This run uses the IHP SG13G2 PDK with a modified .lib file. The gates' delay, capacitance and power values were changed, so the results differ from those of the original IHP SG13G2. The other PDK files (.lef, .gds, wire RC) are unchanged.

### config.mk
export PLATFORM = ihp-sg13g2
export DESIGN_NAME = seg_display_arbiter
export DESIGN_NICKNAME = d
export VERILOG_FILES = /design/src/rtl/seg_display_arbiter.sv
export SDC_FILE = /design/constraint.sdc
export NUM_CORES = 1
export LEC_CHECK = 0
export BUFFER_PORTS_ARGS = -buffer_cell sg13g2_buf_2
export CELL_PAD_IN_SITES_DETAIL_PLACEMENT = 1
export CELL_PAD_IN_SITES_GLOBAL_PLACEMENT = 1
export CORE_ASPECT_RATIO = 0.5
export CORE_MARGIN = 20
export CORE_UTILIZATION = 40
export CTS_BUF_LIST = sg13g2_buf_4 sg13g2_buf_8 sg13g2_buf_16
export CTS_CLUSTER_SIZE = 7
export DETAILED_ROUTE_END_ITERATION = 10
export GPL_ROUTABILITY_DRIVEN = 1
export HOLD_SLACK_MARGIN = 0.05
export LIB_FILES = /design/modified/sg13g2_stdcell_typ_1p20V_25C.lib
export PLACE_DENSITY = 0.86
export SYNTH_ARGS = -nofsm -noshare
export SYNTH_HDL_FRONTEND = slang
export SYNTH_SLANG_ARGS = --single-unit
export TNS_END_PERCENT = 30
### constraint.sdc
create_clock -name clk -period 1.04 [get_ports clk]
set_input_delay 0.052 -clock clk [delete_from_list [all_inputs] [get_ports clk]]
set_output_delay 0.052 -clock clk [all_outputs]
set_load 0.01 [all_outputs]
### src/rtl/seg_display_arbiter.sv
// Shares one 8-digit seven-segment display between prioritized requesters.
// It converts the granted binary value to packed BCD with a double-dabble that processes one bit per cycle.
module seg_display_arbiter #(
  parameter int NUM_REQ     = 3,
  parameter int DATA_W      = 24,
  parameter int HOLD_CYCLES = 100
) (
  input  logic                      clk,
  input  logic                      rst,
  input  logic [NUM_REQ-1:0]        req,
  input  logic [NUM_REQ*DATA_W-1:0] req_data,
  output logic [NUM_REQ-1:0]        gnt,
  output logic [1:0]                owner,
  output logic                      busy,
  output logic [31:0]               bcd_out,
  output logic                      bcd_valid
);

  localparam int SR_W   = DATA_W + 32;
  localparam int CNT_W  = $clog2(DATA_W);
  localparam int HOLD_W = (HOLD_CYCLES > 1) ? $clog2(HOLD_CYCLES) : 1;
  localparam logic [CNT_W-1:0]  LAST_SHIFT = CNT_W'(DATA_W - 1);
  localparam logic [HOLD_W-1:0] HOLD_LOAD  = HOLD_W'(HOLD_CYCLES - 1);

  typedef enum logic [1:0] {
    IDLE    = 2'd0,
    CONVERT = 2'd1,
    SHOW    = 2'd2
  } state_t;

  state_t              state, state_next;
  logic [SR_W-1:0]     shift_reg, shift_next;
  logic [CNT_W-1:0]    shift_cnt;
  logic [HOLD_W-1:0]   hold;
  logic                win_valid;
  logic [1:0]          win_idx;
  logic [DATA_W-1:0]   win_data;
  logic                conv_done;

  // One double-dabble iteration: add 3 to every BCD nibble >= 5, then shift left.
  function automatic logic [SR_W-1:0] dabble_step(input logic [SR_W-1:0] sr);
    logic [SR_W-1:0] t;
    t = sr;
    for (int k = 0; k < 8; k++) begin
      if (t[DATA_W+4*k +: 4] >= 4'd5)
        t[DATA_W+4*k +: 4] = t[DATA_W+4*k +: 4] + 4'd3;
    end
    return t << 1;
  endfunction

  assign shift_next = dabble_step(shift_reg);
  assign conv_done  = (state == CONVERT) && (shift_cnt == LAST_SHIFT);
  assign busy       = (state == CONVERT);

  always_comb begin
    // NOTE: every signal gets a default first, so no path through this block infers a latch.
    gnt        = '0;
    win_valid  = 1'b0;
    win_idx    = '0;
    win_data   = '0;
    state_next = state;
    // Scanning from the top down lets the lowest eligible index overwrite the others.
    if (state != CONVERT) begin
      for (int i = NUM_REQ - 1; i >= 0; i--) begin
        if (req[i] && (state == IDLE || hold == '0 || 2'(i) == owner)) begin
          gnt       = '0;
          gnt[i]    = 1'b1;
          win_valid = 1'b1;
          win_idx   = 2'(i);
          win_data  = req_data[i*DATA_W +: DATA_W];
        end
      end
    end
    case (state)
      IDLE, SHOW: if (win_valid) state_next = CONVERT;
      CONVERT:    if (conv_done) state_next = SHOW;
      default:    state_next = IDLE;
    endcase
  end

  always_ff @(posedge clk) begin
    if (rst) state <= IDLE;
    else     state <= state_next;
  end

  always_ff @(posedge clk) begin
    // NOTE: non-blocking assignments make every register sample pre-edge values, independent of statement order.
    if (rst) begin
      owner     <= '0;
      hold      <= '0;
      shift_reg <= '0;
      shift_cnt <= '0;
      bcd_out   <= '0;
      bcd_valid <= 1'b0;
    end else begin
      bcd_valid <= 1'b0;
      if (state == SHOW && hold != '0)
        hold <= hold - 1'b1;
      if (win_valid) begin
        owner     <= win_idx;
        shift_reg <= {32'b0, win_data};
        shift_cnt <= '0;
      end else if (state == CONVERT) begin
        shift_reg <= shift_next;
        shift_cnt <= shift_cnt + 1'b1;
        // The final shift result goes straight to bcd_out, so the display never shows a partial value.
        if (conv_done) begin
          bcd_out   <= shift_next[SR_W-1 -: 32];
          bcd_valid <= 1'b1;
          hold      <= HOLD_LOAD;
        end
      end
    end
  end

endmodule

### ihp-sg13g2_excerpts/config.mk
# From ihp-sg13g2/config.mk (excerpt)
# The design's config.mk overrides what is set with ?=.
export DONT_USE_CELLS += \
sg13g2_lgcp_1 \
sg13g2_sighold \
sg13g2_slgcp_1 \
sg13g2_dfrbp_2
export IO_PLACER_V ?= Metal2
export IO_PLACER_H ?= Metal3
export MIN_ROUTING_LAYER    ?= Metal2
export MAX_ROUTING_LAYER    ?= Metal5
### ihp-sg13g2_excerpts/tech.lef
# From ihp-sg13g2/lef/sg13g2_tech.lef (excerpt)
LAYER Metal2
  TYPE ROUTING ;
  DIRECTION VERTICAL ;
  PITCH 0.48 ;
  WIDTH 0.20 ;
END Metal2
LAYER Metal3
  TYPE ROUTING ;
  DIRECTION HORIZONTAL ;
  PITCH 0.42 ;
  WIDTH 0.20 ;
END Metal3
LAYER Metal4
  TYPE ROUTING ;
  DIRECTION VERTICAL ;
  PITCH 0.48 ;
  WIDTH 0.20 ;
END Metal4
LAYER Metal5
  TYPE ROUTING ;
  DIRECTION HORIZONTAL ;
  PITCH 0.42 ;
  WIDTH 0.20 ;
END Metal5
# From ihp-sg13g2/lef/sg13g2_stdcell.lef (excerpt)
SITE CoreSite
  CLASS CORE ;
  SIZE 0.48 BY 3.78 ;
END CoreSite
### ihp-sg13g2_excerpts/setRC.tcl
# From ihp-sg13g2/setRC.tcl (excerpt)
# kohm/um and pF/um, for estimates until the routed wires are extracted.
set_layer_rc -layer Metal2 -resistance 2.53519E-03 -capacitance 1.69121E-04
set_layer_rc -layer Metal3 -resistance 1.54329E-03 -capacitance 1.82832E-04
set_layer_rc -layer Metal4 -resistance 6.31424E-04 -capacitance 1.66454E-04
set_layer_rc -layer Metal5 -resistance 6.84051E-04 -capacitance 8.57431E-05
set_wire_rc -signal -resistance 2.07259E-03 -capacitance 1.73072E-04
set_wire_rc -clock -resistance 2.48603E-03 -capacitance 1.44812E-04
### ihp-sg13g2_excerpts/modified/cells.lib
/* modified .lib (not the original values) */
/* An excerpt, not the whole library; the values are the modified ones that the flow read. Cells:
   for some kinds of gate, the type with the most instances after synthesis. Some cells of the worst
   setup path after layout are included. Delay tables are given for some arcs of that path, cut to
   the rows and columns near its slews and loads. Of an arc's conditions, only those that set its
   delay on the path are kept. The other tables are samples, cut to their first index points.
   Everything else is left out. */
/* /design/modified/sg13g2_stdcell_typ_1p20V_25C.lib (modified) */
library (sg13g2_stdcell_typ_1p20V_25C) {
  delay_model : table_lookup;
  capacitive_load_unit (1,pf);
  leakage_power_unit : "1pW";
  time_unit : "1ns";
  voltage_unit : "1V";
  nom_voltage : 1.2;
  power_lut_template (POWER_7x7ds1) {
    variable_1 : input_transition_time;
    variable_2 : total_output_net_capacitance;
  }
  lu_table_template (TIMING_DELAY_7x7ds1) {
    variable_1 : input_net_transition;
    variable_2 : total_output_net_capacitance;
  }
  power_lut_template (passive_POWER_7x1ds1) {
    variable_1 : input_transition_time;
  }
  cell (sg13g2_a21oi_1) {
    area : 9.072;
    cell_leakage_power : 232.388;
    pin (Y) {
      direction : "output";
      function : "!((A1*A2)+B1)";
    }
    pin (A1) {
      direction : "input";
      capacitance : 0.00325503;
      rise_capacitance : 0.00322479;
      fall_capacitance : 0.00328527;
    }
    pin (A2) {
      direction : "input";
      capacitance : 0.00329345;
      rise_capacitance : 0.00334349;
      fall_capacitance : 0.00324341;
    }
    pin (B1) {
      direction : "input";
      capacitance : 0.00310855;
      rise_capacitance : 0.0031847;
      fall_capacitance : 0.00303241;
    }
  }
  cell (sg13g2_a22oi_1) {
    area : 10.8486;
    pin (Y) {
      direction : "output";
      function : "!((A1*A2)+(B1*B2))";
      timing () {
        related_pin : "A2";
        timing_sense : negative_unate;
        timing_type : combinational;
        when : "(A1 * B1)";
        cell_fall (TIMING_DELAY_7x7ds1) {
          index_1 ("0.0186, 0.0966");
          index_2 ("0.001, 0.0234");
          values ( \
            "0.0435441, 0.129017", \
            "0.070714, 0.162616" \
          );
        }
      }
    }
    pin (A1) {
      direction : "input";
      capacitance : 0.0033519;
      rise_capacitance : 0.00332702;
      fall_capacitance : 0.00337678;
    }
    pin (A2) {
      direction : "input";
      capacitance : 0.00334335;
      rise_capacitance : 0.00339882;
      fall_capacitance : 0.00328788;
    }
    pin (B1) {
      direction : "input";
      capacitance : 0.0032809;
      rise_capacitance : 0.00342905;
      fall_capacitance : 0.00313276;
    }
    pin (B2) {
      direction : "input";
      capacitance : 0.00325662;
      rise_capacitance : 0.00332509;
      fall_capacitance : 0.00318816;
    }
  }
  cell (sg13g2_and2_1) {
    area : 9.072;
    cell_leakage_power : 309.623;
    pin (X) {
      direction : "output";
      function : "(A*B)";
      timing () {
        related_pin : "A";
        timing_sense : positive_unate;
        timing_type : combinational;
        cell_rise (TIMING_DELAY_7x7ds1) {
          index_1 ("0.0186, 0.0966");
          index_2 ("0.001, 0.0234, 0.039");
          values ( \
            "0.0643086, 0.13103, 0.173421", \
            "0.0955326, 0.163198, 0.205516" \
          );
        }
      }
    }
    pin (A) {
      direction : "input";
      capacitance : 0.0029748;
      rise_capacitance : 0.00297691;
      fall_capacitance : 0.00297267;
    }
    pin (B) {
      direction : "input";
      capacitance : 0.00296726;
      rise_capacitance : 0.00302971;
      fall_capacitance : 0.00290481;
    }
  }
  cell (sg13g2_buf_1) {
    area : 7.2576;
    cell_leakage_power : 257.039;
    pin (X) {
      direction : "output";
      function : "A";
      timing () {
        related_pin : "A";
        timing_sense : positive_unate;
        timing_type : combinational;
        cell_fall (TIMING_DELAY_7x7ds1) {
          index_1 ("0.0186, 0.0966, 0.174");
          index_2 ("0.001, 0.0234, 0.039");
          values ( \
            "0.0505904, 0.103575, 0.137063", \
            "0.082062, 0.136451, 0.170002", \
            "0.101204, 0.156925, 0.190581" \
          );
        }
      }
    }
    pin (A) {
      direction : "input";
      capacitance : 0.00278397;
      rise_capacitance : 0.00282006;
      fall_capacitance : 0.00274788;
    }
  }
  cell (sg13g2_dfrbpq_1) {
    area : 48.9888;
    cell_leakage_power : 959.77;
    pin (Q) {
      direction : "output";
      function : "IQ";
    }
    pin (CLK) {
      direction : "input";
      capacitance : 0.00282507;
      rise_capacitance : 0.00302874;
      fall_capacitance : 0.00258746;
      internal_power () {
        rise_power (passive_POWER_7x1ds1) {
          index_1 ("0.0186, 0.0966");
          values ( \
            "0.010384, 0.0100209" \
          );
        }
      }
    }
    pin (D) {
      direction : "input";
      capacitance : 0.00144801;
      rise_capacitance : 0.00143772;
      fall_capacitance : 0.00145831;
    }
    pin (RESET_B) {
      direction : "input";
      capacitance : 0.00518839;
      rise_capacitance : 0.00519852;
      fall_capacitance : 0.00517995;
    }
    ff (IQ,IQN) {
      clear : "RESET_B'";
      clocked_on : "CLK";
      next_state : "D";
    }
  }
  cell (sg13g2_dfrbpq_2) {
    area : 50.8032;
    pin (Q) {
      direction : "output";
      function : "IQ";
      timing () {
        related_pin : "CLK";
        timing_sense : non_unate;
        timing_type : rising_edge;
        cell_fall (TIMING_DELAY_7x7ds1) {
          index_1 ("0.0186, 0.0966");
          index_2 ("0.001, 0.0468");
          values ( \
            "0.128433, 0.17646", \
            "0.157367, 0.205339" \
          );
        }
      }
    }
    pin (CLK) {
      direction : "input";
      capacitance : 0.00283464;
      rise_capacitance : 0.00303865;
      fall_capacitance : 0.00259662;
    }
    pin (D) {
      direction : "input";
      capacitance : 0.00145175;
      rise_capacitance : 0.0014416;
      fall_capacitance : 0.0014619;
    }
    pin (RESET_B) {
      direction : "input";
      capacitance : 0.00523333;
      rise_capacitance : 0.0052439;
      fall_capacitance : 0.00522453;
    }
    ff (IQ,IQN) {
      clear : "RESET_B'";
      clocked_on : "CLK";
      next_state : "D";
    }
  }
  cell (sg13g2_inv_1) {
    area : 5.4432;
    cell_leakage_power : 168.219;
    pin (Y) {
      direction : "output";
      function : "!(A)";
      timing () {
        related_pin : "A";
        timing_sense : negative_unate;
        timing_type : combinational;
        cell_rise (TIMING_DELAY_7x7ds1) {
          index_1 ("0.0186, 0.0966, 0.174");
          index_2 ("0.001, 0.0234, 0.039");
          values ( \
            "0.0180969, 0.0747093, 0.112761", \
            "0.0350534, 0.112094, 0.151661", \
            "0.0435242, 0.141706, 0.185889" \
          );
        }
      }
    }
    pin (A) {
      direction : "input";
      capacitance : 0.00232263;
      rise_capacitance : 0.00236455;
      fall_capacitance : 0.00228073;
    }
  }
  cell (sg13g2_mux2_1) {
    area : 18.144;
    cell_leakage_power : 623.238;
    pin (X) {
      direction : "output";
      function : "(!S*A0)+(S*A1)";
      timing () {
        related_pin : "A0";
        timing_sense : positive_unate;
        timing_type : combinational;
        cell_rise (TIMING_DELAY_7x7ds1) {
          index_1 ("0.0186, 0.0966");
          index_2 ("0.001, 0.0234, 0.039");
          values ( \
            "0.0707639, 0.134018, 0.173778", \
            "0.102573, 0.166126, 0.205972" \
          );
        }
      }
    }
    pin (A0) {
      direction : "input";
      capacitance : 0.00266933;
      rise_capacitance : 0.00271009;
      fall_capacitance : 0.00262856;
    }
    pin (A1) {
      direction : "input";
      capacitance : 0.00276923;
      rise_capacitance : 0.00280982;
      fall_capacitance : 0.00272863;
    }
    pin (S) {
      direction : "input";
      capacitance : 0.0048483;
      rise_capacitance : 0.00489273;
      fall_capacitance : 0.00480387;
    }
  }
  cell (sg13g2_nand2_1) {
    area : 7.2576;
    cell_leakage_power : 137.305;
    pin (Y) {
      direction : "output";
      function : "!(A*B)";
      internal_power () {
        related_pin : "B";
        rise_power (POWER_7x7ds1) {
          index_1 ("0.0186, 0.0966, 0.174");
          index_2 ("0.001, 0.0234, 0.039");
          values ( \
            "0.00224424, 0.00241398, 0.00238558", \
            "0.00206872, 0.00225736, 0.00226334", \
            "0.00220257, 0.00218641, 0.00222911" \
          );
        }
      }
    }
    pin (A) {
      direction : "input";
      capacitance : 0.00274163;
      rise_capacitance : 0.00278126;
      fall_capacitance : 0.00270201;
    }
    pin (B) {
      direction : "input";
      capacitance : 0.00282921;
      rise_capacitance : 0.00294123;
      fall_capacitance : 0.00271719;
    }
  }
  cell (sg13g2_nand2b_2) {
    area : 14.5152;
    pin (Y) {
      direction : "output";
      function : "!(!A_N*B)";
      timing () {
        related_pin : "A_N";
        timing_sense : positive_unate;
        timing_type : combinational;
        cell_fall (TIMING_DELAY_7x7ds1) {
          index_1 ("0.0186, 0.0966, 0.174, 0.3294");
          index_2 ("0.001, 0.0468");
          values ( \
            "0.0690552, 0.154351", \
            "0.100357, 0.185837", \
            "0.121802, 0.208334", \
            "0.153512, 0.242079" \
          );
        }
      }
    }
    pin (A_N) {
      direction : "input";
      capacitance : 0.0020897;
      rise_capacitance : 0.00212049;
      fall_capacitance : 0.00205892;
    }
    pin (B) {
      direction : "input";
      capacitance : 0.00533488;
      rise_capacitance : 0.00542296;
      fall_capacitance : 0.00524679;
    }
  }
  cell (sg13g2_nor2_1) {
    area : 7.2576;
    cell_leakage_power : 128.531;
    pin (Y) {
      direction : "output";
      function : "!(A+B)";
      internal_power () {
        related_pin : "B";
        rise_power (POWER_7x7ds1) {
          index_1 ("0.0186, 0.0966");
          index_2 ("0.001, 0.0234");
          values ( \
            "0.00257644, 0.00305833", \
            "0.00248022, 0.00276618" \
          );
        }
      }
    }
    pin (A) {
      direction : "input";
      capacitance : 0.00285824;
      rise_capacitance : 0.00283145;
      fall_capacitance : 0.00288503;
    }
    pin (B) {
      direction : "input";
      capacitance : 0.00274392;
      rise_capacitance : 0.0028132;
      fall_capacitance : 0.00267462;
    }
  }
  cell (sg13g2_nor4_2) {
    area : 21.7728;
    pin (Y) {
      direction : "output";
      function : "!(A+B+C+D)";
      timing () {
        related_pin : "A";
        timing_sense : negative_unate;
        timing_type : combinational;
        cell_rise (TIMING_DELAY_7x7ds1) {
          index_1 ("0.0186, 0.0966, 0.174");
          index_2 ("0.001, 0.0468, 0.078");
          values ( \
            "0.0733946, 0.254835, 0.376526", \
            "0.0901956, 0.271999, 0.394127", \
            "0.101187, 0.284892, 0.407158" \
          );
        }
      }
    }
    pin (A) {
      direction : "input";
      capacitance : 0.00541335;
      rise_capacitance : 0.00535081;
      fall_capacitance : 0.00547588;
    }
    pin (B) {
      direction : "input";
      capacitance : 0.00537413;
      rise_capacitance : 0.00535782;
      fall_capacitance : 0.00539043;
    }
    pin (C) {
      direction : "input";
      capacitance : 0.00533174;
      rise_capacitance : 0.00535814;
      fall_capacitance : 0.00530533;
    }
    pin (D) {
      direction : "input";
      capacitance : 0.00520193;
      rise_capacitance : 0.00537556;
      fall_capacitance : 0.0050283;
    }
  }
  cell (sg13g2_o21ai_1) {
    area : 9.072;
    cell_leakage_power : 179.829;
    pin (Y) {
      direction : "output";
      function : "!((A1+A2)*B1)";
      timing () {
        related_pin : "A1";
        timing_sense : negative_unate;
        timing_type : combinational;
        cell_rise (TIMING_DELAY_7x7ds1) {
          index_1 ("0.0186, 0.0966");
          index_2 ("0.001, 0.0234, 0.039");
          values ( \
            "0.0407733, 0.136412, 0.2019", \
            "0.0581625, 0.15618, 0.22184" \
          );
        }
      }
    }
    pin (A1) {
      direction : "input";
      capacitance : 0.00394471;
      rise_capacitance : 0.00405309;
      fall_capacitance : 0.00383634;
    }
    pin (A2) {
      direction : "input";
      capacitance : 0.0039085;
      rise_capacitance : 0.00412722;
      fall_capacitance : 0.00368978;
    }
    pin (B1) {
      direction : "input";
      capacitance : 0.00375527;
      rise_capacitance : 0.00386056;
      fall_capacitance : 0.00364998;
    }
  }
  cell (sg13g2_or2_1) {
    area : 9.072;
    cell_leakage_power : 296.429;
    pin (X) {
      direction : "output";
      function : "(A+B)";
      timing () {
        related_pin : "A";
        timing_sense : positive_unate;
        timing_type : combinational;
        cell_rise (TIMING_DELAY_7x7ds1) {
          index_1 ("0.0186, 0.0966, 0.174");
          index_2 ("0.001, 0.0234");
          values ( \
            "0.0501664, 0.108883", \
            "0.0832421, 0.142425", \
            "0.104572, 0.164529" \
          );
        }
      }
    }
    pin (A) {
      direction : "input";
      capacitance : 0.00271563;
      rise_capacitance : 0.00270523;
      fall_capacitance : 0.00272601;
    }
    pin (B) {
      direction : "input";
      capacitance : 0.00252683;
      rise_capacitance : 0.00258386;
      fall_capacitance : 0.0024698;
    }
  }
  cell (sg13g2_tiehi) {
    area : 7.2576;
    cell_leakage_power : 91.7444;
    pin (L_HI) {
      direction : "output";
      function : "1";
    }
  }
  cell (sg13g2_xnor2_1) {
    area : 14.5152;
    cell_leakage_power : 259.04;
    pin (Y) {
      direction : "output";
      function : "!(A^B)";
      timing () {
        related_pin : "A";
        timing_sense : non_unate;
        timing_type : combinational;
        cell_rise (TIMING_DELAY_7x7ds1) {
          index_1 ("0.0186, 0.0966");
          index_2 ("0.001, 0.0234, 0.039");
          values ( \
            "0.0527642, 0.180823, 0.268057", \
            "0.0794797, 0.212026, 0.299613" \
          );
        }
      }
    }
    pin (A) {
      direction : "input";
      capacitance : 0.00601532;
      rise_capacitance : 0.00605083;
      fall_capacitance : 0.0059798;
    }
    pin (B) {
      direction : "input";
      capacitance : 0.00544449;
      rise_capacitance : 0.00546728;
      fall_capacitance : 0.0054217;
    }
  }
}
# results with the modified .lib
## The excerpt's cells in the synthesized netlist

Instances and area:

| cell | count | total area (µm²) |
|---|---|---|
| nor2_1 | 108 | 783.8 |
| dfrbpq_1 | 105 | 5143.8 |
| nand2_1 | 62 | 450.0 |
| a21oi_1 | 45 | 408.2 |
| o21ai_1 | 45 | 408.2 |
| inv_1 | 37 | 201.4 |
| buf_1 | 35 | 254.0 |
| a22oi_1 | 23 | 249.5 |
| and2_1 | 15 | 136.1 |
| xnor2_1 | 11 | 159.7 |
| mux2_1 | 7 | 127.0 |
| or2_1 | 3 | 27.2 |
| nor4_2 | 2 | 43.5 |
| tiehi | 1 | 7.3 |
| types not in the excerpt (18) | 193 | 2161.0 |
| total | 692 | 10560.8 |

## Worst setup path after layout, arc by arc

Extracted parasitics: loads include the wires, and delays are computed at the effective capacitance, not at the whole load.

- Path type: register -> register
- Launch clock arrival: 0.3209 ns

Arcs:

| cell | arc | edges | input wire delay (ns) | input slew (ns) | fanout | load (pF) | cell delay (ns) | output arrival (ns) |
|---|---|---|---|---|---|---|---|---|
| dfrbpq_2 | CLK -> Q | rise -> fall | 0.0000 | 0.0329 | 2 | 0.0179 | 0.1513 | 0.4722 |
| nor4_2 | A -> Y | fall -> rise | 0.0005 | 0.0310 | 2 | 0.0162 | 0.1363 | 0.6090 |
| a221oi_1 | B2 -> Y | rise -> fall | 0.0001 | 0.1250 | 2 | 0.0138 | 0.1334 | 0.7425 |
| nand2b_2 | A_N -> Y | fall -> fall | 0.0002 | 0.1135 | 3 | 0.0137 | 0.1287 | 0.8715 |
| buf_1 | A -> X | fall -> fall | 0.0002 | 0.0458 | 1 | 0.0098 | 0.0826 | 0.9542 |
| nor3_2 | C -> Y | fall -> rise | 0.0002 | 0.0381 | 4 | 0.0365 | 0.1405 | 1.0949 |
| buf_2 | A -> X | rise -> rise | 0.0011 | 0.1684 | 2 | 0.0221 | 0.1434 | 1.2393 |
| buf_2 | A -> X | rise -> rise | 0.0001 | 0.0565 | 3 | 0.0255 | 0.1072 | 1.3467 |
| a22oi_1 | A2 -> Y | rise -> fall | 0.0006 | 0.0598 | 1 | 0.0066 | 0.0801 | 1.4273 |
| a221oi_1 | B1 -> Y | fall -> rise | 0.0001 | 0.0590 | 1 | 0.0101 | 0.1725 | 1.5999 |

- Arrival: 1.6001 ns
- Required time: 1.2376 ns
- Slack: -0.3625 ns

# results with the modified .lib
==> impl_metrics.yaml <==
die:
  initial_core_util: 0.420
  coreArea_sq_um: 25200
  die_y_microns: 155
  io-pin-count: 116
  fp.dieArea_sq_um: 41800
  die_w_microns: 270
  n_tap_cell: 0
  num_rows: 29
clock_network:
  cts_tree: "built"
  ctsLongestPathBuffers: 2
  clock_latency_ps: 320
  cts.sinks: 105
  cts.htree.levels: 4
  clkSlewWorstSetupHoldPaths_ps: 30
  cts_root_buf: "buf_8"
  cts_buffers: 17
global_route:
  grt.total_usage: 0.103
  overflow: 0
  grt_max_degree: 17
  grt_pass1_vias: 6628
  grt_first_pass_wirelength_microns: 49100
  antenna_found_initial: 0
timing:
  fin_skew_ps: 11.5
  finalMaxSlewViolations: 0
  fin_setup_tns_ps: -13530
  setup_ws_ps: -363
  timing.slew.headroom: 0.901
  fmax_ghz: 0.713
  finalSetupViolCount: 70
  period_needed_ps: 1400
  min_period_over_period: 1.35
  rsz0062_at_grt: "true"
  drv_fanout: 1
  worst_hold_slack_ps: 123
  tightest_slew_ps: 248
  hold_viol_final: 0
status:
  status: "finished with violations"
  violations: "fanout limit, setup timing"
detailed_routing:
  ant_nets: 0
  first_pass_iters: 5
  drc: 0
  routed_wl_microns: 34900
  routed_via_density: 6.19
  wl_metal2_microns: 19500
  wl_metal4_microns: 3590
  metal3_wirelength_microns: 11800
  vias: 6739
  initialDrtViolationCount: 670
  wire_per_inst_microns: 32.1
yosys:
  syn_area_sq_um: 10600
  yosysSeqAreaShare: 0.487
  ys_ff_latch: 105
  yosys.area.top_type: "dfrbpq_1"
  yosysWarnings: 1
  avgSynthCellArea_sq_um: 15.3
  synthCells: 692
  synth.area.top_cells: "dfrbpq_1, nor2_1, a221oi_1"
  ys_types: 32
  synth_top_cell_area_share: 0.487
final_layout:
  drive_above_1_share: 0.210
  largest_reg_flops: 56
  mostFrequentLayoutCells: "buf_2, nor2_1, tiehi, dfrbpq_1, buf_1"
  finalNetCount: 1160
  fin_util: 0.626
  layout_commonest_cell: "buf_2"
  syn2layout_area_growth_pct: 49.0
  diodes: 0
placement:
  routabilityCongestion: 0.544
  dp_hpwl_microns: 20100
  portBuffers: 115
flow_run:
  max-cap-violations: 0
setup_path:
  cp_slowest_cell: "a221oi_1"
  criticalPathCategory: "register to register"
  endpoint_kind: "register"
  required_ps: 1240
  crit_chain: "nor4_2, a221oi_1, nand2b_2, buf_1, nor3_2, buf_2, buf_2, a22oi_1, a221oi_1"
  worst_ep_arrival_time_ps: 1600
  cp_max_fo: 4
  max_stage_delay_ps: 170
  critical_path.startpoint_type: "register"
power_and_ir_drop:
  power.leakage_nw: 1050
  total_power_mw: 9.50
  vdd_drop_max_uv: 7000
  pwr_density_cell_nw_per_um2: 604
min_path:
  hold_class: "input port to register"
logic make-up after synthesis:
logic type,synth area share
muxes,0.0120
DFF,0.487
and+or+nand+nor,0.243
xor gates and xnor gates,0.0206
other,0.000687
AOI/OAI and AO/OA,0.164
buffers and inverters,0.0718
power breakdown:
part / internal (mW) / switching [mW]
Sequential: 5.29 / 0.0818
Clock: 1.57 / 1.40
Combinational: 0.504 / 0.648
routing by layer:
| metal | GRT usage | share of wire | vias up |
|---|---|---|---|
| Metal5 | 0 | 0.00017 | - |
| Metal4 | 0.0208 | 0.10 | 2 |
| Metal3 | 0.127 | 0.34 | 382 |
| Metal2 | 0.286 | 0.56 | 3197 |
| Metal1 | - | - | 3158 |
path summary, 6_finish.rpt:
kind	cells past startpoint	slack (ps)	end	from
setup / recovery	9	-360	shift_reg[12]$_SDFFE_PP0P_	hold[1]$_SDFF_PP0_
hold / removal	6	120	shift_reg[0]$_SDFFE_PP0P_	req[1]
setup reg to reg	9	-360	shift_reg[12]$_SDFFE_PP0P_	hold[1]$_SDFF_PP0_
hold reg to reg	2	220	bcd_out[6]$_SDFFE_PP0P_	bcd_out[6]$_SDFFE_PP0P_
cell usage after synthesis, drive strengths merged:
cell type  count
a21o           7
a21oi         48
a221oi        37
a22oi         23
and2          15
and3           1
buf           58
dfrbpq       105
inv           39
mux2           7
nand2         63
nand2b         4
nand3         24
nand3b        14
nand4          2
nor2         108
nor2b         16
nor3          54
nor4           3
o21ai         45
or2            3
tiehi          1
xnor2         11
xor2           4
worst max-delay path, delay by kind of cell, from the launching register on:
kind,cells,cell delay (ps)
flip-flops,1,150
AO/OA/AOI/OAI,3,380
AND/OR/NAND/NOR,3,410
buffers and inverters,3,330
what timing repair did:
action | in CTS | in global routing
pin swaps | 21 | 34
endpoints found under the setup margin | 80 | 80
setup buffers | 16 | 20
endpoints found under the hold margin | 29 | 0
hold buffers | 73 | 0
cloned | 0 | 0
resized for setup | 41 | 46
per-stage QoR:
| step | cells | instance area, sq um | worst slack (ps) |
|---|---|---|---|
| floorplan | 796 | 11300 | 16.7 |
| global placement | 960 | 12900 | -45.8 |
| detailed placement | 960 | 12900 | -71.1 |
| CTS | 1070 | 15200 | -177 |
| global route | 1088 | 15700 | -405 |
| finish | 1088 | 15700 | -363 |
final cells by class:
type | instances | area (sq um)
fillers | 1684 | 9410
flip-flops and latches | 105 | 5150
multi-input cells | 489 | 4740
repair buffers | 326 | 4070
tie cells | 105 | 762
clock buffers | 17 | 749
inverters | 39 | 227
clock inverters | 7 | 38.1
Note: power is estimated with default switching activity, not from simulation.
